===== src/rtl/spart_pkg.sv =====
// -----------------------------------------------------------------------------
// spart_pkg
// Shared definitions for the SPART serial link blocks (transmitter, receiver,
// baud generator).
//   tx_state_t      transmit sequencer states
//   OVERSAMPLE_DEF  enable ticks per serial bit (baud generator runs at 16x)
//   DATA_BITS_DEF   data bits per frame
//   baud_sel_t      baud select encodings shared with baud generator/receiver
// -----------------------------------------------------------------------------
package spart_pkg;

   typedef enum logic [1:0] {
      IDLE  = 2'b00,
      START = 2'b01,
      DATA  = 2'b10,
      STOP  = 2'b11
   } tx_state_t;

   localparam int OVERSAMPLE_DEF = 16;
   localparam int DATA_BITS_DEF  = 8;

   typedef enum logic [1:0] {
      BAUD_4800  = 2'b00,
      BAUD_9600  = 2'b01,
      BAUD_19200 = 2'b10,
      BAUD_38400 = 2'b11
   } baud_sel_t;

endpackage


===== src/rtl/spart_tx.sv =====
// -----------------------------------------------------------------------------
// spart_tx
// Transmit sequencer for the SPART serial link. Serialises one byte per frame
// (1 start bit, DATA_BITS data bits LSB first, 1 stop bit), each bit lasting
// OVERSAMPLE enable ticks. A one-byte holding buffer lets the bus queue the
// next byte while the current frame shifts out; a full buffer at the end of a
// stop bit starts the next frame with no idle gap.
//
// Ports
//   clk      in   system clock, all state changes on posedge
//   rst      in   asynchronous, active-low reset
//   enable   in   one-cycle baud tick at OVERSAMPLE x baud rate
//   tx_wr    in   write strobe, captures tx_data when tbr=1
//   tx_data  in   byte to transmit
//   txd      out  serial output, idle high (registered)
//   tbr      out  transmit buffer ready, holding buffer empty (registered)
//   tx_busy  out  frame in progress (registered, state != IDLE)
//   state    out  current sequencer state, for debug/observation
//
// Write handshake: tbr acts as "ready" and tx_wr as "valid"; a byte is taken
// only on a cycle where both are 1. A write while tbr=0 is dropped and the
// buffer keeps its contents. The buffer->shifter transfer only happens when
// tbr=0, so it never collides with an accepted write.
// -----------------------------------------------------------------------------
module spart_tx
   import spart_pkg::*;
#(
   parameter int OVERSAMPLE = OVERSAMPLE_DEF,
   parameter int DATA_BITS  = DATA_BITS_DEF
) (
   input  logic                 clk,
   input  logic                 rst,
   input  logic                 enable,
   input  logic                 tx_wr,
   input  logic [DATA_BITS-1:0] tx_data,
   output logic                 txd,
   output logic                 tbr,
   output logic                 tx_busy,
   output tx_state_t            state
);

   localparam int TW = $clog2(OVERSAMPLE);
   localparam int BW = $clog2(DATA_BITS);
   localparam logic [TW-1:0] TICK_LAST = TW'(OVERSAMPLE - 1);
   localparam logic [BW-1:0] BIT_LAST  = BW'(DATA_BITS - 1);

   logic [TW-1:0]        tick_cnt;
   logic [BW-1:0]        bit_cnt;
   logic [DATA_BITS-1:0] shifter;
   logic [DATA_BITS-1:0] hold;

   logic tick_last;
   logic bit_last;

   assign tick_last = (tick_cnt == TICK_LAST);
   assign bit_last  = (bit_cnt == BIT_LAST);

   always_ff @(posedge clk or negedge rst) begin
      if (!rst) begin
         state    <= IDLE;
         tick_cnt <= '0;
         bit_cnt  <= '0;
         shifter  <= '0;
         hold     <= '0;
         tbr      <= 1'b1;
         txd      <= 1'b1;
         tx_busy  <= 1'b0;
      end else begin
         if (tx_wr && tbr) begin
            hold <= tx_data;
            tbr  <= 1'b0;
         end

         if (enable) begin
            case (state)
               IDLE: begin
                  // The enable that finds the buffer full is the first tick
                  // of the start bit, so txd drops right after it.
                  if (!tbr) begin
                     shifter  <= hold;
                     tbr      <= 1'b1;
                     tick_cnt <= '0;
                     txd      <= 1'b0;
                     tx_busy  <= 1'b1;
                     state    <= START;
                  end
               end

               START: begin
                  if (tick_last) begin
                     tick_cnt <= '0;
                     bit_cnt  <= '0;
                     txd      <= shifter[0];
                     state    <= DATA;
                  end else begin
                     tick_cnt <= tick_cnt + 1'b1;
                  end
               end

               DATA: begin
                  if (tick_last) begin
                     tick_cnt <= '0;
                     shifter  <= shifter >> 1;
                     if (bit_last) begin
                        bit_cnt <= '0;
                        txd     <= 1'b1;
                        state   <= STOP;
                     end else begin
                        bit_cnt <= bit_cnt + 1'b1;
                        // shifter[1] is the bit that lands in [0] after this shift
                        txd     <= shifter[1];
                     end
                  end else begin
                     tick_cnt <= tick_cnt + 1'b1;
                  end
               end

               STOP: begin
                  if (tick_last) begin
                     tick_cnt <= '0;
                     if (!tbr) begin
                        shifter <= hold;
                        tbr     <= 1'b1;
                        txd     <= 1'b0;
                        state   <= START;
                     end else begin
                        tx_busy <= 1'b0;
                        state   <= IDLE;
                     end
                  end else begin
                     tick_cnt <= tick_cnt + 1'b1;
                  end
               end

               default: state <= IDLE;
            endcase
         end
      end
   end

endmodule


===== config.mk =====
export PLATFORM = asap7
export DESIGN_NAME = spart_tx
export DESIGN_NICKNAME = d
export VERILOG_FILES = /design/src/rtl/spart_pkg.sv /design/src/rtl/spart_tx.sv
export SDC_FILE = /design/constraint.sdc
export NUM_CORES = 1
export LEC_CHECK = 0
export ABC_AREA = 0
export BUFFER_PORTS_ARGS = -buffer_cell BUFx2_ASAP7_75t_R
export CAP_MARGIN = 40
export CORE_UTILIZATION = 59
export CORNER = TC
export DETAILED_ROUTE_END_ITERATION = 16
export PLACE_DENSITY = 0.89
export SYNTH_ARGS = -nofsm -noshare
export SYNTH_HDL_FRONTEND = slang
export SYNTH_SLANG_ARGS = --single-unit

===== constraint.sdc =====
# times in ps, capacitances in fF
create_clock -name clk -period 590 [get_ports clk]
set_input_delay 59 -clock clk [delete_from_list [all_inputs] [get_ports clk]]
set_output_delay 59 -clock clk [all_outputs]
set_load 2 [all_outputs]

# [Yosys cells after proc, flatten, opt, wreduce, memory -nomap -nowiden]
# Cells that the tools add are included.
[op_classes] n_addsub=2 eq_ne=11 muxes=33 n_reduce_logical=12
[op_table] op="2-to-1 mux 8 bit" count=3
[op_table] op="one-hot mux 8 bit (3 select lines)" count=1
[op_table] op="2-to-1 mux 1 bit" count=13
[op_table] op="!= test 2 bit (second input constant)" count=6
[op_table] op="AND reduction 4 bit" count=3
[op_table] op="2-to-1 mux 2 bit" count=5
[op_table] op="2-to-1 mux 3 bit" count=3
[op_table] op="2-to-1 mux 4 bit" count=2
[op_table] op="one-hot mux 2 bit (4 select lines)" count=1
[op_table] op="one-hot mux 4 bit (2 select lines)" count=1
[op_table] op="one-hot mux 3 bit (2 select lines)" count=1
[op_table] op="AND reduction 6 bit" count=1
[op_table] op="AND reduction 5 bit" count=1
[op_table] op="adder 4 x 1 -> 4 bit (second input constant)" count=1
[op_table] op="equality test 2 bit (second input constant)" count=2
[op_table] op="equality test 4 bit (second input constant)" count=1
[op_table] op="one-hot mux 1 bit (2 select lines)" count=2
[op_table] op="one-hot mux 1 bit (4 select lines)" count=1
[op_table] op="nonzero test 2 bit" count=2
[op_table] op="adder 3 x 1 -> 3 bit (second input constant)" count=1
[op_table] op="equality test 3 bit (second input constant)" count=1
[op_table] op="nonzero test 3 bit" count=1
[op_table] op="OR reduction 3 bit" count=1
[op_table] op="equality test 2 x 1 -> 1 bit (second input constant)" count=1
[op_table] op="3 further kinds" count=3
[totals] out_inout_bits=5 ff_bits=28 inputBits=12 word_cells=66

# [Depth between registers and ports, before layout]
# Gate-level depths: netlist (run 1).
[depth] depth_word=6 depth_mapped=6 depth_no_buf=4

# [Worst setup path before layout (run 1)]
# OpenSTA, ideal clock, no wires.
[synth_path] path_type="reg-to-reg" from="reg tick_cnt[0]" to="reg shifter[7]" synth_period_minus_slack_ps=248.8 slack_ps=341.2 required_time_ps=571.1 n_path_buf=1 setup_ps=18.9 t_arrival_ps=229.8 path_stages_with_launch=6 cell_sequence="DFFASRHQNx1 > OR4x1 > BUFx6f > NAND2x2 > AND5x1 > AO21x2"
[synth_via] elab_chain_len=3 elab_cells_between_ends=4 classes_between="eq/ne: 3; reduce/logical: 1"
[synth_lines] item="start: declaration" line="spart_tx.sv:47" rtl="logic [TW-1:0] tick_cnt;"
[synth_lines] item="start signal: assignment" line="spart_tx.sv:96" rtl="tick_cnt <= tick_cnt + 1'b1;"
[synth_lines] item="start signal: assignment" line="spart_tx.sv:114" rtl="tick_cnt <= tick_cnt + 1'b1;"
[synth_lines] item="start signal: assignment" line="spart_tx.sv:131" rtl="tick_cnt <= tick_cnt + 1'b1;"
[synth_lines] item="equality test 4 bit *" line="spart_tx.sv:55" rtl="assign tick_last = (tick_cnt == TICK_LAST);"
[synth_lines] item="!= test 2 bit (no line)"
[synth_lines] item="AND reduction 4 bit (no line) *"
[synth_lines] item="end signal: assignment" line="spart_tx.sv:80" rtl="shifter <= hold;"
[synth_lines] item="end signal: assignment" line="spart_tx.sv:103" rtl="shifter <= shifter >> 1;"
[synth_lines] item="end signal: assignment" line="spart_tx.sv:122" rtl="shifter <= hold;"
[synth_lines] item="end: declaration" line="spart_tx.sv:49" rtl="logic [DATA_BITS-1:0] shifter;"
# Every way passes the cells marked *; elsewhere a longest branch is shown, timed or not.
# A chain may end at the register's enable or synchronous reset.

# [Worst setup path after layout (run 1)]
[layout_path] from="reg state[1]" to="reg shifter[7]"
[layout_via] elab_chain_len=3 elab_cells_between_ends=8 classes_between="eq/ne: 4; mux: 1; reduce/logical: 3"
[layout_lines] item="start: declaration" line="spart_tx.sv:39" rtl="output tx_state_t state"
[layout_lines] item="start signal: assignment" line="spart_tx.sv:60" rtl="state <= IDLE;"
[layout_lines] item="start signal: assignment" line="spart_tx.sv:85" rtl="state <= START;"
[layout_lines] item="start signal: assignment" line="spart_tx.sv:94" rtl="state <= DATA;"
[layout_lines] item="equality test 2 bit or logical NOT 2 bit (tied branches)" line="spart_tx.sv:75" rtl="case (state)"
[layout_lines] item="!= test 2 bit (no line) or nonzero test 3 bit (tied branches)"
[layout_lines] item="AND reduction 4 bit (no line)"
# Parallel ways exist; a longest one is shown, timed or not.

==> results of run 1 <==
## cell usage after synthesis, types with 3 or more instances
cell	count	area, um^2
DFFASRHQNx1	28	10.61
AO21x1	25	2.187
NOR2x1	11	0.9623
AND3x1	10	0.8748
INVx1	10	0.4374
OAI21x1	9	1.050
AO31x2	8	1.866
BUFx2	7	0.5103
AOI21x1	5	0.5832
NAND2x1	5	0.4374
OR3x1	5	0.4374
OR4x1	5	0.5103
INVx2	3	0.1750
## placed cells by master (no fill, tap or decap)
master,instances
MAJx2,1
NAND2x1,5
AO31x2,8
NOR2x1,11
DFFASRHQNx1,28
INVx2,3
OR5x1,2
AO22x1,1
XNOR2x2,1
BUFx8,1
AND2x2,2
INVx1,10
AND3x1,10
AO21x2,1
BUFx2,19
OR3x1,5
OA211x2,2
NAND2x2,1
OR2x2,2
AOI21x1,5
OR4x1,5
AND4x1,2
OAI21x1,9
AOI211x1,1
AO21x1,25
AND2x4,1
TIEHIx1,28
NAND3x2,1
AND5x1,2
OA21x2,2
## critical path, stage by stage (launching register included)
cell and delay, ps:
DFFASRHQNx1 104, INVx2 53, MAJx2 61, NAND3x2 47, AO21x2 32
## power by group through the flow
stage | Sequential (mW) | Clock [mW] | Combinational [mW]
4_1_cts | 0.122 | 0.0276 | 0.135
5_1_grt | 0.125 | 0.0284 | 0.141
6_report | 0.123 | 0.0272 | 0.135
3_5_place_dp | 0.124 | 0 | 0.135
3_3_place_gp | 0.123 | 0 | 0.131
2_1_floorplan | 0.112 | 0 | 0.133
## registers in the layout (all words and copies together), names as in the netlist
register / cells
bit_cnt: 3
hold: 8
shifter: 8
state: 2
tbr: 1
tick_cnt: 4
tx_busy: 1
txd: 1
## area by class of cell
type / count / area (um^2) / area share, %
multi-input combinational: 105 / 11.65 / 43.14
sequential: 28 / 10.61 / 39.31
tap: 46 / 1.341 / 4.968
tie: 28 / 1.225 / 4.536
timing repair buffer: 16 / 1.166 / 4.320
inverter: 13 / 0.6124 / 2.268
clock buffer: 4 / 0.3937 / 1.458
## routing by layer
layer / vias up / track usage [%] / routed length, um
M7: - / 0 / 0
M3: 102 / 16.23 / 215
M1: 600 / - / -
M4: 16 / 1.936 / 41
M5: 0 / 2.287 / 13
M2: 862 / 16.02 / 128
M6: 0 / 0 / 0
## kinds of logic (layout without fill, tap and decap cells)
group / Yosys count / after routing / synth area share, %
buffers and inverters: 22 / 33 / 5.730
adders and majority gates: 1 / 1 / 0.5545
xor gates and xnor gates: 1 / 1 / 0.6778
DFF: 28 / 28 / 44.86
AOI/OAI and AO/OA: 54 / 54 / 27.60
and+or+nand+nor: 49 / 49 / 20.39
other: 1 / 28 / 0.1848
## final timing paths
check | endpoint | cells after the start
setup / recovery | shifter[7] | 4
hold / removal | tick_cnt[1] | 1
setup reg to reg | shifter[7] | 4
hold reg to reg | tick_cnt[3] | 1
max in group asynchronous | tbr | 1
min in group clk | hold[0] | 2
## per-stage QoR
stage | power, mW | instances | utilization [%]
after floorplan | 0.2450 | 183 | -
after global placement | 0.2545 | 236 | 68.40
after detailed placement | 0.2592 | 236 | 68.40
after CTS | 0.2852 | 240 | 69.42
after global routing | 0.2940 | 240 | 69.42
final | 0.2852 | 240 | 69.42
==> metrics.cfg, run 1 <==
[synthesis]
avgSynthCellArea_um2=0.1517
synth_ff_type=DFFASRHQNx1
ys_ff_latch=28
yosysSeqAreaShare_pct=44.86
ys_warn_count=1
synthArstFlopShare_pct=100.0
synthCells=156
synth_area_um2=23.66
yosysUniqueCellTypes=31

[timing]
slew_headroom_pct=49.86
worst_pin_slew_ps=160.5
timing.setup.tns_ps=0
fmax_mhz=3171
skew_ps=4.785
holdWs_ps=17.48
drv_slew=0
finalSetupViolations=0
final.period_utilization_pct=53.45
hold_viol=0
setup_ws_ps=274.7
layout_min_cycle_time_ps=315.3
rsz0062_at_grt=no

[layout]
drive_above_1_share_pct=23.20
stdcell_area_um2=27.00
nNetsFinal=207
syn_to_final_growth_pct=14.11
diodes=0
n_fill_cell=193

[grt]
grt_pass1_wl_um=664
grt_max_degree=29
grt_usage_pct=7.491
grt_pass1_vias=1467
grt-ovfl-total=0

[clock_tree]
postCtsSetupRepairBufs=0
cts_buffers=3
clockBufferDepth=2
clock_sinks=28
cts_resized=0
ctsRootBufferMaster=BUFx2
clk_latency_ps=51
h-tree-depth=1
holdBufCountCts=0
cts_tree=built
path_clk_slew_ps=45

[worst_setup_path]
crit_path_start_kind=flip-flop
regToRegSetupSlack_ps=275
crit_arrival_ps=352
path_class=flip-flop to flip-flop
worst_setup_path_end_kind=flip-flop
r2r-start=state[1]
worstPathMaxFanout=17
startpoint=state[1]
worstPathRequired_ps=627

[floorplan]
boundaryPins=17
start_util_pct=60.83
coreArea_um2=38.90
die-area_um2=69.44
die_x_um=8.333
row_count=23
die_h_um=8.333

[power]
power_density_mw_per_mm2=10560
pwr-share-clk_pct=9.5
p_seq_share_pct=43.1
p_sw_mw=0.1207
power.leakage_nw=16.05
irDropWorstVdd_mv=2.841
netSwitchingFraction_pct=42.32
p_comb_share_pct=47.4
p_int_mw=0.1645

[routing]
drcViolationCount=0
first_pass_iters=3
avgViaCountPerCell=6.583
ant_nets=0
wl_per_cell_um=1.654
drt_wl_total_um=397
first_iter_violations=80
vias=1580

[worst_hold_path]
min_path_type=input pin to async pin

[placement]
portBuffers=16
hpwlAfterDp_um=308.1
pre_cts_slack_ps=287.6
gp_congestion=0.5112
place_area_um2=26.61

[outcome]
status=completed

[flow_run]
maxCapViolCount=0

No activity file was read; power rests on OpenSTA's default activity.
==> run 2, diff against run 1 <==
--- a/config.mk
+++ b/config.mk
@@ -8,10 +8,10 @@
 export ABC_AREA = 0
 export BUFFER_PORTS_ARGS = -buffer_cell BUFx2_ASAP7_75t_R
 export CAP_MARGIN = 40
-export CORE_UTILIZATION = 59
+export CORE_UTILIZATION = 53
 export CORNER = TC
 export DETAILED_ROUTE_END_ITERATION = 16
-export PLACE_DENSITY = 0.89
+export PLACE_DENSITY = 0.85
 export SYNTH_ARGS = -nofsm -noshare
 export SYNTH_HDL_FRONTEND = slang
 export SYNTH_SLANG_ARGS = --single-unit
==> constraint.sdc (replaced) <==
# times in ps, capacitances in fF
create_clock -name clk -period 270 [get_ports clk]
set_input_delay 27 -clock clk [delete_from_list [all_inputs] [get_ports clk]]
set_output_delay 27 -clock clk [all_outputs]
set_load 2 [all_outputs]
==> run 2 against run 1 <==
The flow now finishes with violations (hold timing); via count grew 7.2%; die area grew 8.5%; critical endpoint is now bit_cnt[1]; combinational power grew to 2.6 times the previous value; global-route usage shrank 0.13 points; worst setup slack lost 270 ps; sequential share of layout area shrank 2.1 points; largest power group unchanged; worst hold slack lost 20 ps; cell count grew 8.3%; routed wire length grew 8.6%; count of clock-buffer cells in the layout is the same.
==> metrics.cfg, run 2 (synthesized netlist as in run 1, its figures left out) <==
[floorplan]
start_util_pct=54.98
boundaryPins=17
row_count=24
coreArea_um2=43.04
die_h_um=8.681
die-area_um2=75.36
die_x_um=8.681

[grt]
grt_pass1_vias=1582
grt_pass1_wl_um=722
grt_usage_pct=7.363
grt-ovfl-total=0
grt_max_degree=29

[worst_setup_path]
crit_path_start_kind=flip-flop
worstPathRequired_ps=313
worstPathMaxFanout=9
crit_arrival_ps=306
path_class=flip-flop to flip-flop
worst_setup_path_end_kind=flip-flop

[clock_tree]
cts_buffers=3
h-tree-depth=1
cts_tree=built
cts_resized=0
clock_sinks=28
clockBufferDepth=2
clk_latency_ps=53
path_clk_slew_ps=47
ctsRootBufferMaster=BUFx2

[layout]
drive_above_1_share_pct=29.72
final_cell_mix=DFFASRHQNx1, TIEHIx1, BUFx2
nNetsFinal=225
utilization_pct=66.36
largestRegisters=hold (8), shifter (8), tick_cnt (4)
diodes=0
syn_to_final_growth_pct=20.70
n_fill_cell=200

[power]
power_density_mw_per_mm2=22890
p_comb_share_pct=53.3
power.leakage_nw=17.89
p_int_mw=0.3816
p_sw_mw=0.2722
p_seq_share_pct=37.4
pwr-share-clk_pct=9.3
netSwitchingFraction_pct=41.64
irDropWorstVdd_mv=4.621

[routing]
first_pass_iters=2
drcViolationCount=0
ant_nets=0
drt_wl_total_um=431
first_iter_violations=78
avgViaCountPerCell=6.512
vias=1693
wl_per_cell_um=1.658

[placement]
portBuffers=16
gp_congestion=0.4845
hpwlAfterDp_um=311.8

[timing]
layout_min_cycle_time_ps=262.9
drv_slew=0
hold_viol=4
final.period_utilization_pct=97.39
worst_pin_slew_ps=132.9
rsz0062_at_grt=no
skew_ps=5.571
finalSetupViolations=0
slew_headroom_pct=58.45
fmax_mhz=3803
timing.setup.tns_ps=0
holdWs_ps=-2.806

[outcome]
status=finished, violations left
violations=hold timing

[flow_run]
maxCapViolCount=0

[worst_hold_path]
min_path_type=input pin to async pin

-- run 2: cell type report --
type | count | area (um^2) | area share, %
Clock buffer | 4 | 0.3937 | 1.378
Inverter | 13 | 0.6124 | 2.144
Multi-Input combinational cell | 105 | 11.65 | 40.79
Sequential cell | 28 | 10.61 | 37.16
Tap cell | 48 | 1.400 | 4.900
Tie cell | 28 | 1.225 | 4.288
Timing Repair Buffer | 34 | 2.668 | 9.342
-- run 2: worst paths after layout --
path / cells after the start / slack (ps) / end / startpoint
worst min register to register: 1 / 56 / tick_cnt[3] / tick_cnt[3]
min in group clk: 3 / 3 / hold[7] / tx_data[7]
worst max-delay path: 4 / 7 / bit_cnt[1] / tick_cnt[3]
worst min-delay path: 2 / -3 / state[0] / rst
worst max register to register: 4 / 7 / bit_cnt[1] / tick_cnt[3]
max in group asynchronous: 2 / 210 / tbr / rst
-- run 2: repair_timing --
item,4_1_cts,5_1_grt
hold buffers,9,0
endpoints found under the hold margin,34,0
setup buffers,0,0
-- run 2: power by group through the flow --
stage	clock (mW)	sequential [mW]	combinational [mW]
2_1_floorplan	0	0.245	0.291
3_3_place_gp	0	0.247	0.335
3_5_place_dp	0	0.249	0.344
4_1_cts	0.0611	0.244	0.348
5_1_grt	0.0631	0.247	0.364
6_report	0.0608	0.244	0.349
-- run 2: per-layer routing --
metal	GRT usage [%]	up-vias	routed length, um
M7	0	-	0
M6	0	0	0
M5	2.376	0	14
M4	1.729	16	35
M3	15.47	97	228
M2	16.18	944	154
M1	-	636	-
-- run 2: worst max-delay path, stage by stage, from the launching register on --
cell	delay, ps
DFFASRHQNx1	73
OR4x1	72
NOR2x1	41
AND5x1	47
OR3x1	18
-- run 2: stage by stage --
stage	instance area [um^2]	instances	worst slack [ps]	power (mW)
CTS	28.56	260	8.427	0.6526
detailed placement	27.51	247	11.80	0.5930
floorplan	24.84	183	21.22	0.5355
global route	28.56	260	0.6304	0.6743
finish	28.56	260	7.051	0.6538
global placement	27.51	247	19.28	0.5819
==> run 3, diff against run 2 <==
--- a/config.mk
+++ b/config.mk
@@ -8,10 +8,11 @@
 export ABC_AREA = 0
 export BUFFER_PORTS_ARGS = -buffer_cell BUFx2_ASAP7_75t_R
 export CAP_MARGIN = 40
-export CORE_UTILIZATION = 53
+export CORE_UTILIZATION = 59
 export CORNER = TC
 export DETAILED_ROUTE_END_ITERATION = 16
-export PLACE_DENSITY = 0.85
+export PLACE_DENSITY = 0.89
+export RECOVER_POWER = 100
 export SYNTH_ARGS = -nofsm -noshare
 export SYNTH_HDL_FRONTEND = slang
 export SYNTH_SLANG_ARGS = --single-unit
==> constraint.sdc (replaced) <==
# times in ps, capacitances in fF
create_clock -name clk -period 300 [get_ports clk]
set_input_delay 30 -clock clk [delete_from_list [all_inputs] [get_ports clk]]
set_output_delay 30 -clock clk [all_outputs]
set_load 2 [all_outputs]
==> run 3 against run 2 <==
The run now ends clean; cell count decreased by 1.9%; via count decreased by 1.6%; clock power decreased by 11%; global-route usage increased by 0.77 points; worst setup slack improved by 12 ps; largest power group unchanged; highest routed layer unchanged.
==> metrics.cfg, run 3 (synthesized netlist as in run 1, its figures left out) <==
[grt]
grt_max_degree=29
grt_pass1_vias=1604
grt_usage_pct=8.134
grt-ovfl-total=0
grt_pass1_wl_um=723

[routing]
avgViaCountPerCell=6.533
drt_wl_total_um=428
first_pass_iters=2
drcViolationCount=0
vias=1666
first_iter_violations=110
wl_per_cell_um=1.678
ant_nets=0

[clock_tree]
clockBufferDepth=2
cts_tree=built
postCtsSetupRepairBufs=0
path_clk_slew_ps=47
cts_buffers=3
cts_resized=0
clock_sinks=28
clk_latency_ps=52
h-tree-depth=1
ctsRootBufferMaster=BUFx2

[worst_setup_path]
crit_path_start_kind=flip-flop
crit_family=simple AND/OR/NAND/NOR gates
path_depth=4
worst-path-buf-inv=0
worst_setup_path_end_kind=flip-flop
rr_worst_depth=4
crit_arrival_ps=320
max_stage_delay_ps=80
worstPathRequired_ps=339
r2r-start=tick_cnt[1]
startpoint=tick_cnt[1]
path_class=flip-flop to flip-flop
slowest_stage=DFFASRHQNx1
worstPathMaxFanout=9
crit_chain=OR4x1, NAND2x1, AND5x1, AO21x2

[power]
netSwitchingFraction_pct=41.84
p_seq_share_pct=39.9
power_density_mw_per_mm2=20390
p_sw_mw=0.2391
p_int_mw=0.3324
irDropWorstVdd_mv=5.536
pwr-share-clk_pct=9.5
power.leakage_nw=17.12
p_comb_share_pct=50.7

[flow_run]
maxCapViolCount=0

[timing]
timing.setup.tns_ps=0
finalSetupViolations=0
layout_min_cycle_time_ps=280.7
worst_pin_slew_ps=124.6
holdWs_ps=4.845
skew_ps=4.475
final.period_utilization_pct=93.56
slew_headroom_pct=61.07
drv_slew=0
rsz0062_at_grt=no
hold_viol=0
fmax_mhz=3563

[floorplan]
boundaryPins=17
coreArea_um2=38.90
die_h_um=8.333
row_count=23
die_x_um=8.333
die-area_um2=69.44
start_util_pct=60.83

[worst_hold_path]
min_path_type=input pin to async pin

[layout]
largestRegisters=hold (8), shifter (8), tick_cnt (4)
n_fill_cell=187
nNetsFinal=222
stdcell_area_um2=28.02
drive_above_1_share_pct=27.27
diodes=0
syn_to_final_growth_pct=18.42
final_cell_mix=BUFx2, DFFASRHQNx1, TIEHIx1
layout_commonest_cell=BUFx2

[placement]
gp_congestion=0.5070
place_area_um2=27.13
hpwlAfterDp_um=309
portBuffers=16

[outcome]
status=completed

[run 3: cell count changes in the layout (fill, tap and decap cells not counted)]
cell / delta
BUFx3: -3
BUFx2: +1
AND2x4: -1
INVx2: -2
BUFx6f: -1
NAND2x2: -1
AND2x2: +1
NAND2x1: +1
INVx1: +2
[run 3: path summary, 6_finish.rpt]
| check | to | slack [ps] |
|---|---|---|
| setup / recovery | shifter[7] | 19 |
| setup reg to reg | shifter[7] | 19 |
| hold reg to reg | tick_cnt[3] | 58 |
| max in group asynchronous | tbr | 232 |
| min in group clk | hold[4] | 5 |
| hold / removal | shifter[2] | 5 |
[run 3: what timing repair did]
item / 4_1_cts / 5_1_grt
hold endpoints to repair: 34 / 0
setup endpoints to repair: 0 / 0
hold buffers: 9 / 0
[run 3: per-layer routing]
layer / track usage, % / wire length [um] / up-vias
M1: - / - / 630
M2: 17.58 / 143 / 908
M3: 17.88 / 234 / 112
M4: 1.875 / 37 / 16
M5: 2.160 / 13 / 0
M6: 0 / 0 / 0
M7: 0 / 0 / -
[run 3: metrics by stage]
stage / total power [mW] / util (%) / instances / worst slack (ps)
CTS: 0.5764 / 72.45 / 255 / 29.27
floorplan: 0.4819 / - / 183 / 51.22
finish: 0.5715 / 72.04 / 255 / 19.31
global route: 0.5911 / 72.04 / 255 / 14.01
detailed placement: 0.5224 / 69.75 / 242 / 34.04
global placement: 0.5132 / 69.75 / 242 / 41.58
[run 3: layout make-up]
cell class	count	area, um^2	share of cell area [%]
repair buffers	31	2.333	8.325
multi-input cells	105	11.53	41.16
clock buffers	4	0.3937	1.405
tie cells	28	1.225	4.370
well taps	46	1.341	4.787
flip-flops and latches	28	10.61	37.88
inverters	13	0.5832	2.081
[run 3: worst register-to-register path, delay by kind of cell, from the launching register on]
family	cells	stage delay, ps
AO/OA/AOI/OAI	1	19
AND/OR/NAND/NOR	3	169
flip-flops	1	80
[run 3: power groups by stage]
stage | sequential, mW | combinational (mW) | clock (mW)
detailed placement | 0.233 | 0.290 | 0
global route | 0.231 | 0.303 | 0.0577
global placement | 0.231 | 0.283 | 0
finish | 0.228 | 0.289 | 0.0542
CTS | 0.228 | 0.293 | 0.0550
floorplan | 0.220 | 0.262 | 0
